File: config.mk
export PLATFORM = asap7
export DESIGN_NAME = qsort_sched
export DESIGN_NICKNAME = d
export VERILOG_FILES = /design/src/rtl/qsort_pkg.sv /design/src/rtl/qsort_stack.sv /design/src/rtl/qsort_sched.sv
export SDC_FILE = /design/constraint.sdc
export NUM_CORES = 1
export LEC_CHECK = 0
export ABC_AREA = 1
export BUFFER_PORTS_ARGS = -buffer_cell BUFx2_ASAP7_75t_R
export CORE_MARGIN = 3
export CORE_UTILIZATION = 40
export CORNER = BC
export CTS_CLUSTER_SIZE = 12
export DETAILED_ROUTE_END_ITERATION = 12
export GPL_TIMING_DRIVEN = 0
export MAX_ROUTING_LAYER = M5
export SLEW_MARGIN = 20
export SYNTH_ARGS = -nofsm -noshare
export SYNTH_HDL_FRONTEND = slang
export SYNTH_SLANG_ARGS = --single-unit
File: constraint.sdc
# times in ps, capacitances in fF
create_clock -name clk -period 350 [get_ports clk]
set_input_delay 17.5 -clock clk [delete_from_list [all_inputs] [get_ports clk]]
set_output_delay 17.5 -clock clk [all_outputs]
set_load 2 [all_outputs]
File: src/rtl/qsort_pkg.sv
// Shared types for the quicksort sequencer: index width, subrange entry, FSM states.
package qsort_pkg;

    localparam int QS_K  = 10;
    localparam int QS_IW = $clog2(QS_K) + 1;

    typedef struct packed {
        logic [QS_IW-1:0] base;
        logic [QS_IW-1:0] count;
    } range_t;

    // state      | meaning
    // S_IDLE     | waiting for start
    // S_WAIT_MEM | waiting for the array load to finish
    // S_POP      | take the next subrange off the stack, or finish
    // S_SETUP    | part_start low with stable base/count so the engine reloads
    // S_RUN      | partition in progress
    // S_CAPTURE  | compute left/right sizes around the pivot
    // S_PUSH_R   | push the right subrange
    // S_PUSH_L   | push the left subrange (processed first)
    // S_FINISH   | pulse done
    typedef enum logic [3:0] {
        S_IDLE, S_WAIT_MEM, S_POP, S_SETUP, S_RUN,
        S_CAPTURE, S_PUSH_R, S_PUSH_L, S_FINISH
    } state_t;

endpackage

File: src/rtl/qsort_stack.sv
// Synchronous LIFO of pending subranges; top is the most recent push.
module qsort_stack
    import qsort_pkg::*;
#(
    parameter int SD = QS_K
) (
    input  logic   clk,
    input  logic   rst_n,
    input  logic   push,
    input  logic   pop,
    input  range_t din,
    output range_t top,
    output logic   empty,
    output logic   full
);
    localparam int PW = $clog2(SD + 1);
    localparam int AW = (SD > 1) ? $clog2(SD) : 1;

    range_t        mem [SD];
    logic [PW-1:0] sp;
    logic [AW-1:0] wr_idx;
    logic [AW-1:0] rd_idx;

    assign empty  = (sp == '0);
    assign full   = (sp == PW'(SD));
    assign wr_idx = AW'(sp);
    assign rd_idx = AW'(sp - 1'b1);
    assign top    = empty ? '0 : mem[rd_idx];

    always_ff @(posedge clk) begin
        if (push && !full) mem[wr_idx] <= din;
    end

    always_ff @(posedge clk or negedge rst_n) begin
        if (!rst_n)                sp <= '0;
        else if (push && !full)    sp <= sp + 1'b1;
        else if (pop && !empty)    sp <= sp - 1'b1;
    end

endmodule

File: src/rtl/qsort_sched.sv
// Quicksort sequencer: keeps a LIFO of pending subranges and launches one engine
// partition at a time until no subrange of two or more elements remains.
module qsort_sched
    import qsort_pkg::*;
#(
    parameter  int SD = QS_K,
    localparam int IW = QS_IW
) (
    input  logic          clk,
    input  logic          rst_n,
    input  logic          start,
    input  logic [IW-1:0] n_elem,
    input  logic          mem_loaded,
    output logic          part_start,
    output logic [IW-1:0] part_base,
    output logic [IW-1:0] part_count,
    input  logic          part_done,
    input  logic [IW-1:0] part_index,
    output logic          busy,
    output logic          done,
    output logic          overflow,
    output logic [IW+3:0] n_parts
);
    state_t        state;
    logic [IW-1:0] n_lat;
    logic [IW-1:0] p;
    logic [IW-1:0] lc;
    logic [IW-1:0] rc;
    logic [IW-1:0] last;
    logic          keep;
    logic          in_range;
    logic          push;
    logic          pop;
    logic          empty;
    logic          full;
    range_t        push_data;
    range_t        top;

    qsort_stack #(.SD(SD)) u_stack (
        .clk   (clk),
        .rst_n (rst_n),
        .push  (push),
        .pop   (pop),
        .din   (push_data),
        .top   (top),
        .empty (empty),
        .full  (full)
    );

    assign last     = part_base + part_count - IW'(1);
    assign in_range = (p >= part_base) && (p <= last);

    always_comb begin
        push      = 1'b0;
        pop       = 1'b0;
        push_data = '0;
        unique case (state)
            S_WAIT_MEM: if (mem_loaded && n_lat >= IW'(2)) begin
                push            = 1'b1;
                push_data.count = n_lat;
            end
            S_POP:      pop = !empty;
            S_PUSH_R:   if (keep && rc >= IW'(2)) begin
                push            = 1'b1;
                push_data.base  = p + 1'b1;
                push_data.count = rc;
            end
            S_PUSH_L:   if (keep && lc >= IW'(2)) begin
                push            = 1'b1;
                push_data.base  = part_base;
                push_data.count = lc;
            end
            default: ;
        endcase
    end

    always_ff @(posedge clk or negedge rst_n) begin
        if (!rst_n) begin
            state      <= S_IDLE;
            part_start <= 1'b0;
            part_base  <= '0;
            part_count <= '0;
            busy       <= 1'b0;
            done       <= 1'b0;
            overflow   <= 1'b0;
            n_parts    <= '0;
            n_lat      <= '0;
            p          <= '0;
            lc         <= '0;
            rc         <= '0;
            keep       <= 1'b0;
        end else begin
            done <= 1'b0;
            // A push into a full stack drops the entry; the flag stays until next start.
            if (push && full) overflow <= 1'b1;
            unique case (state)
                S_IDLE: if (start) begin
                    n_lat    <= n_elem;
                    busy     <= 1'b1;
                    overflow <= 1'b0;
                    n_parts  <= '0;
                    state    <= S_WAIT_MEM;
                end
                S_WAIT_MEM: if (mem_loaded) begin
                    state <= (n_lat < IW'(2)) ? S_FINISH : S_POP;
                end
                S_POP: begin
                    if (empty) begin
                        state <= S_FINISH;
                    end else begin
                        part_base  <= top.base;
                        part_count <= top.count;
                        state      <= S_SETUP;
                    end
                end
                S_SETUP: begin
                    part_start <= 1'b1;
                    n_parts    <= n_parts + 1'b1;
                    state      <= S_RUN;
                end
                S_RUN: if (part_done) begin
                    p          <= part_index;
                    part_start <= 1'b0;
                    state      <= S_CAPTURE;
                end
                S_CAPTURE: begin
                    lc    <= p - part_base;
                    rc    <= last - p;
                    keep  <= in_range;
                    if (!in_range) overflow <= 1'b1;
                    state <= S_PUSH_R;
                end
                S_PUSH_R: state <= S_PUSH_L;
                S_PUSH_L: state <= S_POP;
                S_FINISH: begin
                    done  <= 1'b1;
                    busy  <= 1'b0;
                    state <= S_IDLE;
                end
                default: state <= S_IDLE;
            endcase
        end
    end

endmodule
Word level (Yosys, flattened, before mapping)
Memories as Yosys holds them, arrays and structs flattened. A register that Yosys moved wholly into a read port is not among the register bits.
Index checks and enable logic that the tools add are counted.
{"block": "totals", "regBits": 42, "inputBits": 15, "output_inout_bits": 23, "n_memories": 1, "ram_bits": 100}
{"block": "op_classes", "n_mux": 31, "eq_ne": 12, "addsub": 8, "n_bitwise": 1, "n_reduce_logical": 23, "magnitude_cmp": 6}
{"name": "u_stack.mem", "words": 10, "width": 10, "read_ports": 1, "rd_ports_with_merged_regs": 1, "wr": 1, "line": "qsort_stack.sv:19", "text": "range_t mem [SD];"}
{"op": "$pmux W4 S8", "count": 1}
{"op": "$mux W4", "count": 7}
{"op": "$mux W10", "count": 2}
{"op": "$pmux W9 S2", "count": 1}
{"op": "$eq A4 B3 Y1 const B", "count": 4}
{"op": "$ge A5 B2 Y1 const B", "count": 3}
{"op": "$pmux W5 S3", "count": 1}
{"op": "$mux W1", "count": 12}
{"op": "$reduce_and A2 Y1", "count": 6}
{"op": "$pmux W5 S2", "count": 1}
{"op": "$sub A5 B5 Y5", "count": 2}
{"op": "$add A9 B1 Y9 const B", "count": 1}
{"op": "$mux W9", "count": 1}
{"op": "$eq A4 B2 Y1 const B", "count": 2}
{"op": "$eq A4 B4 Y1 const B", "count": 2}
{"op": "$logic_not A4 Y1", "count": 2}
{"op": "$reduce_bool A2 Y1", "count": 4}
{"op": "$logic_and A1 B1 Y1", "count": 7}
{"op": "$ne A2 B2 Y1 const B", "count": 3}
{"op": "$pmux W1 S2", "count": 3}
{"op": "$add A5 B1 Y5 const B", "count": 1}
{"op": "$add A5 B5 Y5", "count": 1}
{"op": "$ge A5 B5 Y1", "count": 1}
{"op": "$le A5 B5 Y1", "count": 1}
{"op": "10 further kinds", "count": 12}

Depth between registers and ports, before layout
Gate-level depths: netlist (run 1).
{"block": "logic_depth", "ltp_word": 8, "depth_mapped": 12, "ltp_nobuf": 11}

Cells and area by module
Synthesis (run 1) repeated with hierarchy kept, for this count alone.
{"block": "hier_totals", "cells_unflattened": 922, "hier_area_um2": 127.021}
{"module": "qsort_stack", "instances": 1, "seq_area_each_um2": 30.676, "cells_per_inst": 597, "area_per_inst_um2": 81.415}
{"module": "qsort_sched", "instances": 1, "seq_area_each_um2": 18.196, "cells_per_inst": 325, "area_per_inst_um2": 45.606}

Worst setup path after synthesis (run 1)
Ideal clock, no wire load.
{"block": "synth_path", "path_kind": "register -> register", "startpoint": "reg part_base[1]", "endpoint": "reg keep", "required_ps": 335.3, "path_buffers": 1, "path_stages_with_launch": 12, "period_less_slack_ps": 284.8, "setup_slack_ps": 65.2, "t_arrival_ps": 270.2, "setup_time_ps": 14.7, "cell_sequence": "DFFASRHQNx1 BUFx2 XOR2x2 NOR2x1 FAx1 FAx1 FAx1 INVx1 FAx1 AO21x1 OAI21x1 OA21x2"}
{"block": "synth_between", "elab_chain_cells": 4, "word_cells_on_any_way": 5, "cone_classes": "add/sub: 2; order compare: 2; reduce/logical: 1"}
{"item": "from (decl)", "line": "qsort_sched.sv:15", "text": "output logic [IW-1:0] part_base,"}
{"item": "from (signal assigned)", "line": "qsort_sched.sv:111", "text": "part_base <= top.base;"}
{"item": "$add A5 B5 Y5", "line": "qsort_sched.sv:50", "text": "assign last = part_base + part_count - IW'(1);"}
{"item": "$sub A5 B1 Y5", "line": "qsort_sched.sv:50"}
{"item": "$le A5 B5 Y1", "line": "qsort_sched.sv:51", "text": "assign in_range = (p >= part_base) && (p <= last);"}
{"item": "$logic_and A1 B1 Y1 (*)", "line": "qsort_sched.sv:51"}
{"item": "to (signal assigned)", "line": "qsort_sched.sv:129", "text": "keep <= in_range;"}
{"item": "to (decl)", "line": "qsort_sched.sv:30", "text": "logic keep;"}
Mark *: on every way between the ends. The rest lies on a longest branch, timed or not.
A chain may end at the register's enable or synchronous reset.

Worst setup path after layout (run 1)
{"block": "layout_path", "startpoint": "reg part_count[1]", "endpoint": "reg keep"}
{"block": "layout_between", "elab_chain_cells": 4}
{"item": "from (decl)", "line": "qsort_sched.sv:16", "text": "output logic [IW-1:0] part_count,"}
{"item": "from (signal assigned)", "line": "qsort_sched.sv:112", "text": "part_count <= top.count;"}
{"item": "$add A5 B5 Y5", "line": "qsort_sched.sv:50"}
{"item": "$sub A5 B1 Y5", "line": "qsort_sched.sv:50"}
{"item": "$le A5 B5 Y1", "line": "qsort_sched.sv:51"}
{"item": "$logic_and A1 B1 Y1", "line": "qsort_sched.sv:51"}
No other way between the ends.

==> results of run 1 <==
## worst max-delay path, stage by stage, from the launching register on
cell         delay, ps
DFFASRHQNx1         60
XOR2x2              36
NOR2x1              10
FAx1                56
FAx1                36
FAx1                20
INVx1               14
FAx1                15
AO21x1              21
OAI21x1             16
OA21x2              19
## how the worst max path moves through the flow
stage | start | end | slack [ps] | cells past startpoint
6_report | part_count[1]$_DFFE_PN0P_ | keep$_DFFE_PN0P_ | 29 | 10
5_1_grt | part_count[1]$_DFFE_PN0P_ | keep$_DFFE_PN0P_ | 18 | 10
4_1_cts | part_count[1]$_DFFE_PN0P_ | keep$_DFFE_PN0P_ | 30 | 10
3_5_place_dp | part_count[1]$_DFFE_PN0P_ | keep$_DFFE_PN0P_ | 35 | 10
3_3_place_gp | part_count[1]$_DFFE_PN0P_ | keep$_DFFE_PN0P_ | 35 | 10
2_1_floorplan | part_base[1]$_DFFE_PN0P_ | keep$_DFFE_PN0P_ | 65 | 11
## cell families after synthesis
logic type | after synthesis | synth area share, %
fa+ha+maj | 9 | 1.41
compound gates | 216 | 19.8
simple gates | 371 | 29.5
buf+inv | 201 | 8.61
other cells | 1 | 0.0337
flops | 152 | 37.6
xor+xnor | 24 | 2.96
## metrics by stage
stage	utilization [%]	hold WS [ps]	area (um2)	cells	total power [uW]
after floorplan	-	0.597	132	1025	2960
after detailed placement	43.9	32.6	139	1192	3260
after CTS	47.2	0.723	149	1277	4030
after global routing	47.2	1.25	149	1277	4150
final	47.2	4.09	149	1277	4010
after global placement	43.9	32.5	139	1192	3250
## layer usage
layer  global-route usage (%)  routed length (um)
M3                       11.6                1370
M2                       14.9                1300
M4                       1.48                 176
M6                          -                   0
M5                       1.14                  46
M7                          -                   0
## synth_stat cells (all sizes together)
cell | instances | area share [%]
XNOR2 | 5 | 0.62
AOI21 | 27 | 2.4
AND2 | 25 | 1.7
AND3 | 14 | 0.94
OA21 | 13 | 1.0
NAND3 | 61 | 7.5
OR2 | 1 | 0.067
TIEHI | 1 | 0.034
OR4 | 2 | 0.16
INV | 154 | 5.3
AND4 | 1 | 0.079
DFFASRHQN | 52 | 15
XOR2 | 19 | 2.3
OAI22 | 4 | 0.45
OR3 | 1 | 0.067
DFFHQN | 100 | 22
NOR3 | 3 | 0.37
OA211 | 1 | 0.090
AO21 | 37 | 2.5
AO32 | 4 | 0.36
AOI22 | 54 | 6.1
NOR2 | 54 | 4.1
OAI21 | 73 | 6.6
BUF | 47 | 3.3
AO22 | 1 | 0.10
NAND2 | 209 | 15
AO221 | 1 | 0.11
FA | 9 | 1.4
AOI211 | 1 | 0.13
## repair_timing
item | CTS | global route
hold endpoints to repair | 67 | 0
setup buffers | 0 | 0
hold buffers | 53 | 0
## sequential cells by signal (all words and copies together) (netlist names)
name,flops
busy,1
done,1
keep,1
lc,5
n_lat,5
n_parts,9
overflow,1
p,5
part_base,5
part_count,5
part_start,1
rc,5
state,4
u_stack.mem,100
u_stack.sp,4
## area by class of cell
class | count | area share [%]
buffer | 47 | 2.91
tap | 130 | 2.55
tie | 52 | 1.53
sequential | 152 | 32.8
clock buffer | 23 | 3.48
multi-input combinational | 620 | 46.8
timing repair buffer | 90 | 4.41
inverter | 154 | 4.60
clock inverter | 9 | 0.852
## power by group through the flow
| stage | logic [uW] | registers, uW | clock network [uW] |
|---|---|---|---|
| detailed placement | 2060 | 1200 | 0 |
| floorplan | 1780 | 1180 | 0 |
| finish | 2090 | 1180 | 732 |
| global placement | 2050 | 1200 | 0 |
| CTS | 2110 | 1190 | 740 |
| global route | 2190 | 1200 | 760 |
==> results.tsv, run 1 <==
stage	metric	value	unit
outcome	status	complete, no violations	
hold_path	Worst Hold Path EP	state[3]$_DFFE_PN0P_	
final_layout	share of cells above drive strength 1	22.4	%
place	pre-CTS WS	35.0	ps
drt	Vias	8645	
power	Comb power frac	52.2	%
place	global placer's final weighted congestion	0.621	
final_layout	sequential cell area	48.9	um2
final_layout	Fill cells	1680	
synthesis	Mapped Area	130	um2
power	Clk pwr share	18.2	%
cts	CTS Buffer Depth	2	
cts	Worst-Skew Late Latency	66	ps
critical_path	critical path type	reg -> reg	
drt	Routed Antenna Nets	0	
global_routing	global-route wire length before repair	4360	um
synthesis	Synth warnings	1	
final_layout	area of the multi-input gates	69.7	um2
floorplanning	IO Pins	38	
floorplanning	die height	24.0	um
critical_path	FF-to-FF path depth	10	
timing	Final Hold Fails	0	
cts	root buffer cell	BUFx4	
drt	initial drt markers	153	
drt	drt total wl	2890	um
cts	CTS Buf Count	17	
drt	DRC viols	0	
timing	setup tns final	0	ps
drt	Wirelength per Cell	2.26	um
floorplanning	Initial Util	41.1	%
critical_path	CP Launch Type	flip-flop	
timing	Final Cycle Share	91.6	%
timing	setup violators final	0	
critical_path	Worst EP required	399	ps
synthesis	Syn Area/Cell	0.133	um2
critical_path	Reg-to-Reg Start	part_count[1]$_DFFE_PN0P_	
final_layout	most frequent cells in the layout	199 x NAND2x1, 150 x INVx1, 119 x BUFx2	
power	Reg power frac	29.5	%
power	VDD IR max	6450	uV
hold_path	type of the most critical hold path	in -> reg	
power	Internal	2250	uW
timing	min Tclk post-route	321	ps
power	Net Sw Frac	43.8	%
timing	max frequency	3120	MHz
place	post-DP HPWL	2070	um
place	IO Port Bufs	37	
cts	TritonCTS clock tree	built	
synthesis	post-synthesis cell count	974	
final_layout	ANT cells	0	
global_routing	vias in the first global route	7643	
global_routing	largest net degree at the start of global routing	52	
global_routing	grt total ovfl	0	
synthesis	synth unique cells	36	
power	leak pwr	0.0890	uW
timing	Slew HR	41.2	%
power	PwrDens	26900	nW/um2
critical_path	R2R Path End	keep$_DFFE_PN0P_	
floorplanning	row cnt	65	
floorplanning	Core Region	316	um2
synthesis	Seq/Total Area, Yosys	37.6	%
timing	Setup WS post-layout	29.3	ps
hold_path	HP Start	start	
global_routing	GRT Overall Usage	7.86	%
critical_path	crit path max fanout	4	
critical_path	Worst setup EP type	flip-flop	
timing	setup repair after global routing missed its margin	false	
final_layout	Layout Nets	1158	
floorplanning	Die X-Extent	24.0	um
synthesis	synthesized flop and latch total	152	
drt	Vias per Instance	6.77	
timing	Slew @ Worst Pin	188	ps
drt	DRT Pass-1 Iters	4	
critical_path	CP arrival	370	ps
cts	CTS sink cnt	152	
critical_path	R2R Setup Slk	29	ps
timing	clock skew	5.37	ps
final_layout	commonest non-fill, non-tap cell in the layout	NAND2x1	
cts	Reg clk slew, reported paths	14	ps
job	Max-Cap Viols	0	
cts	post-cts resize count	0	
hold_path	Hold Path Cell Cnt	5	
final_layout	synthesis-to-finish area growth	14.7	%
timing	fin. max-slew vios	0	
power	Net Switching	1760	uW
floorplanning	die area	577	um2
cts	H-tree Lvls	4	
(Power assumes the default switching activity.)
==> run 2: changes to the inputs <==
==> constraint.sdc (replaced) <==
# times in ps, capacitances in fF
create_clock -name clk -period 350 [get_ports clk]
set_input_delay 52.5 -clock clk [delete_from_list [all_inputs] [get_ports clk]]
set_output_delay 52.5 -clock clk [all_outputs]
set_load 2 [all_outputs]
==> run 2 against run 1 <==
Against the previous run: final cell count down 3.6%; wire length shrank 1.1%; clock skew fell by 0.61 ps; die area stayed put; largest cell class unchanged; largest power group unchanged; highest routed layer unchanged.
==> results.tsv, run 2 (synthesized netlist as in run 1, its figures left out) <==
stage	metric	value	unit	change
outcome	status	complete, no violations		
cts	CTS sink cnt	152		unchanged
hold_path	Hold Path Cell Cnt	3		-2
place	placed inst area	139	um2	unchanged
floorplanning	die height	24.0	um	unchanged
place	IO Port Bufs	37		unchanged
critical_path	sum of buffers and inverters on the critical path	1		unchanged
timing	min Tclk post-route	317	ps	-3.77 ps
floorplanning	Initial Util	41.1	%	unchanged
power	VDD IR max	6470	uV	+0.32%
final_layout	ANT cells	0		unchanged
cts	TritonCTS clock tree	built		
floorplanning	IO Pins	38		unchanged
cts	CTS Buf Count	17		unchanged
critical_path	R2R Path End	keep$_DFFE_PN0P_		
power	PwrDens	27200	nW/um2	+1.1%
critical_path	Worst EP required	399	ps	about the same
floorplanning	Die X-Extent	24.0	um	unchanged
final_layout	biggest regs	u_stack.mem (100), n_parts (9)		
timing	fin. max-slew vios	0		unchanged
floorplanning	die area	577	um2	unchanged
timing	max frequency	3150	MHz	+1.2%
cts	post-cts resize count	0		unchanged
critical_path	peak per-stage delay on the critical path	60	ps	about the same
floorplanning	row cnt	65		unchanged
final_layout	top register by number of flip-flops	u_stack.mem		
final_layout	commonest non-fill, non-tap cell in the layout	NAND2x1		
timing	Slew @ Worst Pin	200	ps	+11.5 ps
global_routing	global-route wire length before repair	4300	um	-1.4%
place	pre-CTS WS	35.0	ps	unchanged
place	placed cell count	1192		unchanged
drt	DRC viols	0		unchanged
global_routing	grt total ovfl	0		unchanged
hold_path	type of the most critical hold path	in -> reg		
drt	Vias per Instance	6.83		+0.95%
global_routing	vias in the first global route	7454		-2.5%
place	post-DP HPWL	2070	um	unchanged
final_layout	Cell Count, Final, Fillers Out	1231		-3.6%
critical_path	CP Launch Type	flip-flop		
timing	Slew HR	37.6	%	-3.6 points
critical_path	FF-to-FF path depth	10		unchanged
cts	Worst-Skew Late Latency	66	ps	about the same
final_layout	max FFs per register	100		unchanged
drt	DRT Pass-1 Iters	4		unchanged
timing	setup repair after global routing missed its margin	false		
hold_path	Worst Hold Path EP	p[2]$_DFFE_PN0P_		
timing	Setup WS post-layout	33.0	ps	+3.77 ps
cts	Reg clk slew, reported paths	13	ps	about the same
critical_path	Reg-to-Reg Start	part_count[1]$_DFFE_PN0P_		
global_routing	largest net degree at the start of global routing	53		+1.9%
critical_path	critical path type	reg -> reg		
critical_path	R2R Setup Slk	33	ps	+4 ps
final_layout	share of cells above drive strength 1	19.2	%	-3.2 points
place	global placer's final weighted congestion	0.621		unchanged
drt	drt total wl	2860	um	-1.1%
critical_path	Top delay family on crit path	adder cells		
drt	Vias	8413		-2.7%
timing	setup violators final	0		unchanged
critical_path	CP arrival	366	ps	-4 ps
hold_path	HP Start	part_index[2]		
timing	Final Hold Fails	0		unchanged
final_layout	most frequent cells in the layout	199 x NAND2x1, 150 x INVx1, 100 x DFFHQNx1		
cts	H-tree Lvls	4		unchanged
final_layout	synthesis-to-finish area growth	12.1	%	
final_layout	Final Util	46.1	%	-1.1 points
drt	Routed Antenna Nets	0		unchanged
timing	clock skew	4.76	ps	-0.613 ps
global_routing	GRT Overall Usage	7.78	%	-0.079 points
final_layout	Layout Nets	1112		-4.0%
cts	root buffer cell	BUFx4		
timing	setup tns final	0	ps	unchanged
timing	Final Cycle Share	90.6	%	-1.1 points
critical_path	Worst setup EP type	flip-flop		
drt	initial drt markers	148		-3.3%
drt	Wirelength per Cell	2.32	um	+2.6%
floorplanning	Core Region	316	um2	unchanged
job	Max-Cap Viols	0		unchanged
critical_path	crit path max fanout	4		unchanged
critical_path	Crit. Startpoint	part_count[1]$_DFFE_PN0P_		
power	leak pwr	0.0869	uW	-2.4%
critical_path	Most common cell on crit path	FAx1		
critical_path	slowest CP cell	DFFASRHQNx1		
critical_path	crit-path cells	XOR2x2, NOR2x1, FAx1, FAx1, FAx1, INVx1, FAx1, AO21x1, OAI21x1, OA21x2		
final_layout	fin area	146	um2	-2.3%
cts	CTS Buffer Depth	2		unchanged
[run 2: what timing repair did]
item                      4_1_cts  5_1_grt
setup buffers                   0        0
hold endpoints to repair        7        0
hold buffers                    7        0
[run 2: stage by stage]
stage / total power (uW) / hold slack (ps)
final: 3960 / 9.08
after global routing: 4100 / 4.75
after CTS: 3990 / 5.59
after detailed placement: 3260 / 34.7
after global placement: 3250 / 34.4
after floorplan: 2960 / 33.7
[run 2: area by class of cell]
type | count | area [um2]
clock inverters | 9 | 1.27
clock buffers | 23 | 5.18
fillers | 1665 | 170
well taps | 130 | 3.79
plain buffers | 47 | 4.33
multi-input cells | 620 | 69.7
repair buffers | 44 | 3.21
tie cells | 52 | 2.27
inverters | 154 | 6.85
flip-flops and latches | 152 | 48.9
[run 2: worst register-to-register path, stage delays in order, from the launching register on]
cell and delay (ps):
DFFASRHQNx1 60, XOR2x2 37, NOR2x1 11, FAx1 54
FAx1 36, FAx1 20, INVx1 14, FAx1 15
AO21x1 21, OAI21x1 15, OA21x2 19
[run 2: layer usage]
metal | up-vias | wire length, um | GRT usage, %
M3 | 326 | 1350 | 11.4
M7 | - | 0 | -
M5 | 0 | 52 | 1.16
M1 | 3261 | - | -
M2 | 4777 | 1290 | 14.8
M4 | 49 | 168 | 1.51
M6 | 0 | 0 | -
[run 2: worst max-delay path by stage]
stage                     slack [ps]  depth (start not counted)               end
after detailed placement          35                         10  keep$_DFFE_PN0P_
after floorplan                   65                         11  keep$_DFFE_PN0P_
after CTS                         30                         10  keep$_DFFE_PN0P_
after global placement            35                         10  keep$_DFFE_PN0P_
final                             33                         10  keep$_DFFE_PN0P_
after global routing              18                         10  keep$_DFFE_PN0P_
[run 2: power breakdown]
part           switching, uW  internal [uW]
logic                   1280            766
registers                172           1010
clock network            292            441
==> run 3: changes to the inputs <==
PLACE_DENSITY_LB_ADDON = 0.1   (was unset)
==> run 3 against run 2 <==
Against the previous run: clock skew shrank 0.79 ps; final cell count is essentially flat; combinational power barely moved; setup slack improved by 10 ps; utilization shrank 0.31 points; via count down 0.44%; critical endpoint unchanged; critical path depth rose by 1; hold slack improved by 1.6 ps; maximum frequency up 3.4%; largest power group unchanged.
==> results.tsv, run 3 (synthesized netlist as in run 1, its figures left out) <==
stage	metric	value	unit	change
outcome	status	complete, no violations		
job	Max-Cap Viols	0		unchanged
timing	fin. max-slew vios	0		unchanged
timing	setup tns final	0	ps	unchanged
drt	DRC viols	0		unchanged
timing	clock skew	3.97	ps	-0.787 ps
global_routing	largest net degree at the start of global routing	53		unchanged
timing	setup repair after global routing missed its margin	false		
critical_path	FF-to-FF path depth	11		+1
global_routing	GRT Overall Usage	7.81	%	+0.030 points
timing	max frequency	3260	MHz	+3.4%
power	Power Total	3910	uW	-1.4%
cts	post-cts resize count	0		unchanged
cts	Reg clk slew, reported paths	13	ps	about the same
cts	H-tree Lvls	4		unchanged
cts	CTS sink cnt	152		unchanged
cts	CTS Buffer Depth	2		unchanged
timing	min Tclk post-route	307	ps	-10.4 ps
critical_path	crit path max fanout	6		+2
timing	Hold Slack	10.7	ps	+1.62 ps
critical_path	CP Launch Type	flip-flop		
final_layout	area of the multi-input gates	69.7	um2	unchanged
timing	Final Cycle Share	87.6	%	-3.0 points
cts	CTS Buf Count	17		unchanged
critical_path	Setup crit end	keep$_DFFE_PN0P_		
floorplanning	row cnt	65		unchanged
critical_path	Reg-to-Reg Start	part_base[1]$_DFFE_PN0P_		
critical_path	CP arrival	355	ps	-11 ps
final_layout	commonest non-fill, non-tap cell in the layout	NAND2x1		
drt	wl on M2	1320	um	+1.9%
drt	WL M4	128	um	-24%
final_layout	biggest regs	u_stack.mem (100), n_parts (9)		
cts	Worst-Skew Late Latency	64	ps	-2 ps
drt	drt total wl	2880	um	+0.59%
drt	Routed Antenna Nets	0		unchanged
final_layout	max FFs per register	100		unchanged
final_layout	share of cells above drive strength 1	19.1	%	-0.073 points
global_routing	global-route wire length before repair	4300	um	about the same
critical_path	R2R Path End	keep$_DFFE_PN0P_		
floorplanning	Core Region	316	um2	unchanged
critical_path	critical path type	reg -> reg		
final_layout	top register by number of flip-flops	u_stack.mem		
power	PwrDens	27100	nW/um2	-0.71%
timing	Slew @ Worst Pin	204	ps	+3.99 ps
final_layout	most frequent cells in the layout	199 x NAND2x1, 150 x INVx1, 100 x DFFHQNx1		
final_layout	Layout Nets	1112		unchanged
cts	TritonCTS clock tree	built		
final_layout	sequential cell area	48.9	um2	unchanged
timing	Final Hold Fails	0		unchanged
floorplanning	die height	24.0	um	unchanged
final_layout	synthesis-to-finish area growth	11.3	%	
place	global placer's final weighted congestion	0.590		-5.0%
critical_path	Worst setup EP type	flip-flop		
global_routing	grt total ovfl	0		unchanged
final_layout	Fill cells	1722		+3.4%
critical_path	Worst EP required	399	ps	about the same
floorplanning	IO Pins	38		unchanged
hold_path	type of the most critical hold path	in -> reg		
floorplanning	Initial Util	41.1	%	unchanged
drt	Wirelength per Cell	2.34	um	+0.68%
drt	Vias per Instance	6.81		-0.36%
floorplanning	die area	577	um2	unchanged
drt	Vias	8376		-0.44%
place	IO Port Bufs	37		unchanged
critical_path	R2R Setup Slk	43	ps	+10 ps
place	post-DP HPWL	2120	um	+2.4%
power	leak pwr	0.0862	uW	-0.72%
final_layout	ANT cells	0		unchanged
drt	initial drt markers	115		-22%
power	VDD IR max	6710	uV	+3.6%
global_routing	vias in the first global route	7267		-2.5%
drt	M3 WL post-DR	1380	um	+2.4%
timing	Slew HR	36.3	%	-1.2 points
drt	DRT Pass-1 Iters	2		-2
critical_path	Crit. Startpoint	part_base[1]$_DFFE_PN0P_		
cts	root buffer cell	BUFx4		
timing	setup violators final	0		unchanged
floorplanning	Die X-Extent	24.0	um	unchanged
==> run 3: critical path: stages, from the launching register on <==
cell,delay [ps]
DFFASRHQNx1,39
BUFx2,23
XOR2x2,30
NOR2x1,10
FAx1,50
FAx1,33
FAx1,20
INVx1,14
FAx1,14
AO21x1,21
OAI21x1,16
OA21x2,19
==> run 3: timing repair <==
item | 4_1_cts | 5_1_grt
setup buffers | 0 | 0
hold buffers | 7 | 0
endpoints found under the hold margin | 7 | 0
endpoints found under the setup margin | 0 | 0
==> run 3: report_power, final <==
part           switching (uW)  internal (uW)  total [uW]
logic                    1290            766        2050
registers                 167           1010        1180
clock network             266            409         675
total                    1720           2190        3910
==> run 3: per-stage QoR <==
stage               utilization, %  setup WS [ps]  std cells  instance area (um2)
floorplan                        -           65.2       1025                  132
global placement              43.9           47.1       1192                  139
detailed placement            43.9           46.7       1192                  139
CTS                           45.8           42.5       1230                  145
global route                  45.8           28.3       1230                  145
finish                        45.8           43.4       1230                  145
==> run 3: final cells by class <==
class,instances,share of cell area [%]
multi-input cells,620,48.2
flip-flops and latches,152,33.8
inverters,154,4.74
clock buffers,25,3.49
plain buffers,47,3.00
well taps,130,2.62
repair buffers,44,2.22
tie cells,52,1.57
clock inverters,6,0.293
==> run 3: how the worst min path moves through the flow <==
stage | cells after the start | to | slack [ps] | from
2_1_floorplan | 1 | u_stack.mem[9][9]$_DFFE_PP_ | 34 | u_stack.mem[9][9]$_DFFE_PP_
5_1_grt | 3 | p[2]$_DFFE_PN0P_ | 7 | part_index[2]
3_5_place_dp | 1 | u_stack.mem[9][1]$_DFFE_PP_ | 35 | u_stack.mem[9][1]$_DFFE_PP_
3_3_place_gp | 1 | u_stack.mem[9][6]$_DFFE_PP_ | 34 | u_stack.mem[9][6]$_DFFE_PP_
4_1_cts | 3 | n_lat[0]$_DFFE_PN0P_ | 6 | n_elem[0]
6_report | 3 | p[2]$_DFFE_PN0P_ | 11 | part_index[2]
==> run 3: layer usage <==
metal  global-route usage, %  vias up  share of wire [%]
M1                         -     3260                  -
M2                      14.8     4817                 46
M3                      11.6      252                 48
M4                      1.37       47                4.5
M5                      1.24        0                1.8
M6                         -        0                  0
M7                         -        -                  0
